File: config.mk
export PLATFORM = asap7
export DESIGN_NAME = layer_weight_store
export DESIGN_NICKNAME = d
export VERILOG_FILES = /design/src/rtl/layer_weight_store_pkg.sv /design/src/rtl/weight_row_packer.sv /design/src/rtl/layer_weight_store.sv
export SDC_FILE = /design/constraint.sdc
export NUM_CORES = 2
export LEC_CHECK = 0
export BUFFER_PORTS_ARGS = -buffer_cell BUFx2_ASAP7_75t_R
export CORE_MARGIN = 1
export CORE_UTILIZATION = 31
export CORNER = TC
export CTS_BUF_LIST = BUFx16f_ASAP7_75t_R
export DETAILED_ROUTE_END_ITERATION = 8
export PLACE_DENSITY_LB_ADDON = 0.3
export SKIP_CTS_REPAIR_TIMING = 1
export SLEW_MARGIN = 20
export SYNTH_ARGS = -nofsm -noshare
export SYNTH_HDL_FRONTEND = slang
export SYNTH_SLANG_ARGS = --single-unit
File: constraint.sdc
# times in ps, capacitances in fF
create_clock -name clk -period 4300 [get_ports clk]
set_input_delay 430 -clock clk [delete_from_list [all_inputs] [get_ports clk]]
set_output_delay 430 -clock clk [all_outputs]
set_load 1 [all_outputs]
File: src/rtl/layer_weight_store_pkg.sv
// Shared constants for the layer weight store: boolean levels, layer-wide size
// defaults, FSM state encodings and an index-width helper.
package layer_weight_store_pkg;

    localparam logic TRUE  = 1'b1;
    localparam logic FALSE = 1'b0;

    localparam int unsigned DEFAULT_NODES            = 10;
    localparam int unsigned DEFAULT_WEIGHTS_PER_NODE = 10;
    localparam int unsigned DEFAULT_WEIGHT_WIDTH     = 8;

    localparam logic [1:0] IDLE = 2'd0;
    localparam logic [1:0] LOAD = 2'd1;
    localparam logic [1:0] FULL = 2'd2;

    // Index width for a count of n items, never narrower than one bit
    function automatic int unsigned idxWidth(input int unsigned n);
        return (n > 1) ? $clog2(n) : 1;
    endfunction

endpackage

File: src/rtl/weight_row_packer.sv
// Serial-to-parallel packer: collects one weight per beat into a row.
// Ports:
//   clk, reset     clock, async active-high reset
//   clear          discard the partial row and restart at slot 0
//   beat           accept data into the current slot
//   data           weight for the current slot
//   row            partial row merged with the current data (slot 0 in LSBs)
//   row_done       this beat fills the last slot; row is complete this cycle
module weight_row_packer
    import layer_weight_store_pkg::*;
#(
    parameter int unsigned WEIGHTS_PER_NODE = DEFAULT_WEIGHTS_PER_NODE,
    parameter int unsigned WEIGHT_WIDTH     = DEFAULT_WEIGHT_WIDTH
) (
    input  logic                                 clk,
    input  logic                                 reset,
    input  logic                                 clear,
    input  logic                                 beat,
    input  logic [WEIGHT_WIDTH-1:0]              data,
    output logic [WEIGHTS_PER_NODE*WEIGHT_WIDTH-1:0] row,
    output logic                                 row_done
);

    localparam int unsigned SLOT_W = idxWidth(WEIGHTS_PER_NODE);
    localparam int unsigned ROW_W  = WEIGHTS_PER_NODE * WEIGHT_WIDTH;

    logic [SLOT_W-1:0] slotIdx;
    logic [ROW_W-1:0]  partialRow;
    logic              lastSlot;

    assign lastSlot = (32'(slotIdx) == WEIGHTS_PER_NODE - 1);
    assign row_done = beat & lastSlot;

    // Row as it would look with the current beat already in place, so the
    // completing beat can be committed on the same edge it is accepted
    always_comb begin
        row = partialRow;
        for (int i = 0; i < int'(WEIGHTS_PER_NODE); i++) begin
            if (32'(slotIdx) == 32'(i)) begin
                row[i*WEIGHT_WIDTH +: WEIGHT_WIDTH] = data;
            end
        end
    end

    always_ff @(posedge clk or posedge reset) begin
        if (reset) begin
            slotIdx    <= '0;
            partialRow <= '0;
        end else if (clear) begin
            slotIdx    <= '0;
            partialRow <= '0;
        end else if (beat) begin
            if (lastSlot) begin
                slotIdx    <= '0;
                partialRow <= '0;
            end else begin
                slotIdx    <= slotIdx + SLOT_W'(1);
                partialRow <= row;
            end
        end
    end

endmodule

File: src/rtl/layer_weight_store.sv
// Weight memory for one fully-connected layer: NODES rows of WEIGHTS_PER_NODE
// weights, loaded serially over valid/ready and read a whole row at a time.
// Ports:
//   clk, reset              clock, async active-high reset
//   load_start              restart the load from row 0, slot 0
//   w_valid/w_data/w_ready  serial weight stream (ready only while loading)
//   loaded                  every row has been written since the last load_start
//   rd_en/rd_node           row read request
//   rd_data/rd_valid/rd_err row result one cycle later; rd_err flags bad index
module layer_weight_store
    import layer_weight_store_pkg::*;
#(
    parameter int unsigned NODES            = DEFAULT_NODES,
    parameter int unsigned WEIGHTS_PER_NODE = DEFAULT_WEIGHTS_PER_NODE,
    parameter int unsigned WEIGHT_WIDTH     = DEFAULT_WEIGHT_WIDTH,
    parameter int unsigned NODE_IDX_W       = idxWidth(NODES)
) (
    input  logic                                     clk,
    input  logic                                     reset,
    input  logic                                     load_start,
    input  logic                                     w_valid,
    input  logic [WEIGHT_WIDTH-1:0]                  w_data,
    output logic                                     w_ready,
    output logic                                     loaded,
    input  logic                                     rd_en,
    input  logic [NODE_IDX_W-1:0]                    rd_node,
    output logic [WEIGHTS_PER_NODE*WEIGHT_WIDTH-1:0] rd_data,
    output logic                                     rd_valid,
    output logic                                     rd_err
);

    localparam int unsigned ROW_W = WEIGHTS_PER_NODE * WEIGHT_WIDTH;

    logic [1:0]            state;
    logic [1:0]            stateNext;
    logic [NODE_IDX_W-1:0] rowIdx;
    logic [NODE_IDX_W-1:0] rowIdxNext;
    logic                  loadedNext;
    logic                  wReadyNext;
    logic                  beat;
    logic                  rowDone;
    logic                  lastRow;
    logic [ROW_W-1:0]      packedRow;
    logic [ROW_W-1:0]      rdRow;
    logic                  rdInRange;
    logic [ROW_W-1:0]      bank [NODES];

    // load_start wins over a beat presented in the same cycle
    assign beat    = w_valid & w_ready & ~load_start;
    assign lastRow = (32'(rowIdx) == NODES - 1);

    weight_row_packer #(
        .WEIGHTS_PER_NODE (WEIGHTS_PER_NODE),
        .WEIGHT_WIDTH     (WEIGHT_WIDTH)
    ) u_packer (
        .clk      (clk),
        .reset    (reset),
        .clear    (load_start),
        .beat     (beat),
        .data     (w_data),
        .row      (packedRow),
        .row_done (rowDone)
    );

    // Load FSM next-state and control
    always_comb begin
        stateNext  = state;
        rowIdxNext = rowIdx;
        loadedNext = loaded;
        case (state)
            IDLE:    if (load_start) stateNext = LOAD;
            LOAD:    if (rowDone && lastRow) stateNext = FULL;
            FULL:    if (load_start) stateNext = LOAD;
            default: stateNext = IDLE;
        endcase
        if (load_start) begin
            rowIdxNext = '0;
            loadedNext = FALSE;
        end else if (rowDone) begin
            // Stop at the last row instead of wrapping back to row 0
            if (lastRow) loadedNext = TRUE;
            else         rowIdxNext = rowIdx + NODE_IDX_W'(1);
        end
        wReadyNext = (stateNext == LOAD) ? TRUE : FALSE;
    end

    always_ff @(posedge clk or posedge reset) begin
        if (reset) begin
            state   <= IDLE;
            rowIdx  <= '0;
            loaded  <= FALSE;
            w_ready <= FALSE;
        end else begin
            state   <= stateNext;
            rowIdx  <= rowIdxNext;
            loaded  <= loadedNext;
            w_ready <= wReadyNext;
        end
    end

    // Row commit; a same-cycle read of this row sees the pre-edge contents
    always_ff @(posedge clk or posedge reset) begin
        if (reset) begin
            for (int i = 0; i < int'(NODES); i++) bank[i] <= '0;
        end else if (rowDone) begin
            for (int i = 0; i < int'(NODES); i++) begin
                if (32'(rowIdx) == 32'(i)) bank[i] <= packedRow;
            end
        end
    end

    // Read mux; out-of-range index yields zero
    always_comb begin
        rdRow     = '0;
        rdInRange = (32'(rd_node) < NODES);
        for (int i = 0; i < int'(NODES); i++) begin
            if (32'(rd_node) == 32'(i)) rdRow = bank[i];
        end
    end

    // Read register: rd_data holds its last value when no request is made
    always_ff @(posedge clk or posedge reset) begin
        if (reset) begin
            rd_data  <= '0;
            rd_valid <= FALSE;
            rd_err   <= FALSE;
        end else if (rd_en) begin
            rd_data  <= rdRow;
            rd_valid <= TRUE;
            rd_err   <= rdInRange ? FALSE : TRUE;
        end else begin
            rd_valid <= FALSE;
            rd_err   <= FALSE;
        end
    end

endmodule

==> results.yml <==
die:
  die_w_um: 48.5
  core_um2: 2160
  io_pins: 101
  die_height_um: 48.5
  start_util_pct: 31.1
  dieArea_um2: 2350
  rows: 172
setup_path:
  path_max_fanout: 45
  arrival_ps: 945
  reg2reg_from: "u_packer.slotIdx[2]"
  r2r_setup_slack_ps: 3638
  reg2reg_depth: 8
  cp-end-kind: "flop"
  required_ps: 4368
  worstSetupPathType: "in2reg"
  critPathLaunchType: "primary input"
  r2r-end: "bank[433]"
pwr:
  power_density_nw_per_um2: 697
  power_frac_clock_pct: 37.4
  intPower_uw: 361
  combPwrFrac_pct: 13.4
  switchingPower_uw: 149
  p_leak_nw: 514
  seqPwrFrac_pct: 49.2
  peakVddDrop_mv: 0.453
  p_sw_share_pct: 29.1
timing:
  rsz0062_at_grt: "false"
  hold_violations: 0
  relSlewSlack_pct: 8.51
  finalCritPeriodShare_pct: 20.4
  finClkSkew_ps: 14.3
  fin_hold_ws_ps: 56.3
  tightest_slew_ps: 293
  fmax_mhz: 1140
  final-setup-viol-count: 0
  setup_tns_ps: 0
  drv_slew: 0
  fin_crit_ps: 877
detailed_routing:
  drtAntennaViolNets: 0
  firstDrtPassIters: 4
  wl_per_cell_um: 3.24
  num_vias: 44523
  via_per_inst: 8.41
  drc: 0
  drt_first_iter_violations: 1125
  routed_wl_mm: 17.2
yosys:
  async_flop_share_pct: 100
  yosys-top-cells-area: "DFFASRHQNx1, OA21x2, NAND2x1, OA22x2, BUFx2"
  yosysWarnings: 1
  netlist.area_leader.share_pct: 55.0
  yosys.area.top_type: "DFFASRHQNx1"
  syn_area_um2: 671
  ys_seq_area_share_pct: 55.0
  synth_ff_type: "DFFASRHQNx1"
  synth.avg_cell_area_um2: 0.166
  synth.distinct_cells: 27
  ys_seq_elements: 973
  synthCells: 4037
run:
  drv_cap: 0
grt:
  grt_use_total_pct: 8.45
  grt_max_degree: 123
  grt_pass1_vias: 38022
  grt_pass1_wl_mm: 24.9
  overflow: 0
clock_tree:
  clock_latency_ps: 92
  clockBufferDepth: 3
  cts_root_buf: "BUFx16f"
  cts_tree: "done"
  cts.clk_slew.worst_paths_ps: 16
  cts.sinks: 973
  cts_inserted_buffers: 54
  h-tree-depth: 2
worst_hold_path:
  min_from: "rd_data[61]"
  min_to: "rd_data[61]"
  hold_depth: 1
  hold_class: "reg2reg"
placed_design:
  hpwl_mm: 8.72
  dpl.cell_count: 5182
  portBuffers: 100
  gp_congestion: 0.538
cells_and_area:
  nNetsFinal: 4835
  final_core_util_pct: 33.9
  syn2layout_area_growth_pct: 9.00
  fin_cells: 5294
  final_layout_size_suffix_gt1_share_pct: 31.1
  diodes: 0
status:
  outcome: "finished clean"
[sequential cells by signal (all words and copies together), names as in the netlist]
signal,cells
rd_data,80
u_packer.partialRow,80
state,2
bank,800
u_packer.slotIdx,4
rd_err,1
rd_valid,1
loaded,1
rowIdx,4
[cell families (layout without fill, tap and decap cells)]
logic type,after synthesis,in the layout,synth area share (%)
AO/OA/AOI/OAI,1445,1445,25.3
XOR/XNOR,3,3,0.0717
buffers and inverters,591,445,6.19
flip-flops,973,973,55.0
other,1,973,0.00652
AND/OR/NAND/NOR,1024,1024,13.4
[power by group through the flow]
stage	Sequential, mW	Clock [mW]	Combinational (mW)
5_1_grt	0.252	0.200	0.0723
3_5_place_dp	0.256	0	0.0677
2_1_floorplan	0.268	0	0.0569
4_1_cts	0.251	0.193	0.0680
6_report	0.251	0.191	0.0682
3_3_place_gp	0.256	0	0.0675
[cell usage in the layout (no fill, tap or decap), types with 53 or more instances in the layout]
cell type	netlist	layout
DFFASRHQNx1	973	973
NAND2x1	838	838
BUFx2	324	100
OA211x2	82	82
AOI22x1	80	80
AND3x1	84	84
OA21x2	835	835
NOR2x1	60	60
BUFx16f	0	55
AO21x1	53	53
OA22x2	240	240
OA222x2	80	80
TIEHIx1	1	973
INVx1	171	177
AO22x1	72	72
[stage by stage]
step / area [um^2] / worst slack, ps / total power, mW
global placement: 706 / 3355 / 0.324
detailed placement: 706 / 3354 / 0.324
global route: 731 / 3423 / 0.524
finish: 731 / 3423 / 0.510
floorplan: 714 / 1136 / 0.325
CTS: 727 / 3452 / 0.512
[cell usage after synthesis, types with 2 or more instances]
cell         count
BUFx4f           3
OA22x2         240
NAND2x1        838
BUFx3           68
AOI22x1         80
OA21x2         835
OA211x2         82
AND4x1           8
AO21x1          53
BUFx6f          17
AND2x2           3
AND3x1          84
NOR2x1          60
INVx2            2
OA222x2         80
BUFx2          324
OR4x1           19
INVx1          171
OAI21x1          2
DFFASRHQNx1    973
OR3x1            4
AO22x1          72
BUFx12f          6
OR5x1            8
XNOR2x2          3
[critical path, cell delays in order]
cell	delay, ps
BUFx2	19
INVx1	9
OR3x1	62
OR4x1	132
BUFx3	98
BUFx3	88
NAND2x1	31
OA21x2	26
[final cells by class]
type,count,area [um^2]
fill,9639,1430
multi-input combinational,2472,261
inverter,173,7.70
tap,431,12.6
clock inverter,46,3.11
sequential,973,369
timing repair buffer,171,18.5
clock buffer,55,17.6
tie,973,42.6
[metal layers]
metal	wire (um)	vias up	share of wire (%)	global-route usage (%)
M2	7070	27263	41	21.7
M6	0	0	0	0
M3	8370	2595	49	17.2
M5	243	0	1.4	0.956
M7	0	-	0	0
M1	-	14476	-	-
M4	1490	189	8.7	1.38
[worst max-delay path by stage]
stage / cells past startpoint / slack (ps) / from / to
5_1_grt: 8 / 3423 / w_valid / bank[436]
3_3_place_gp: 8 / 3355 / w_valid / bank[433]
2_1_floorplan: 1 / 1136 / reset / bank[0]
6_report: 8 / 3423 / w_valid / bank[433]
4_1_cts: 8 / 3452 / w_valid / bank[444]
3_5_place_dp: 8 / 3354 / w_valid / bank[436]
Power figures use the tool's default switching activity.
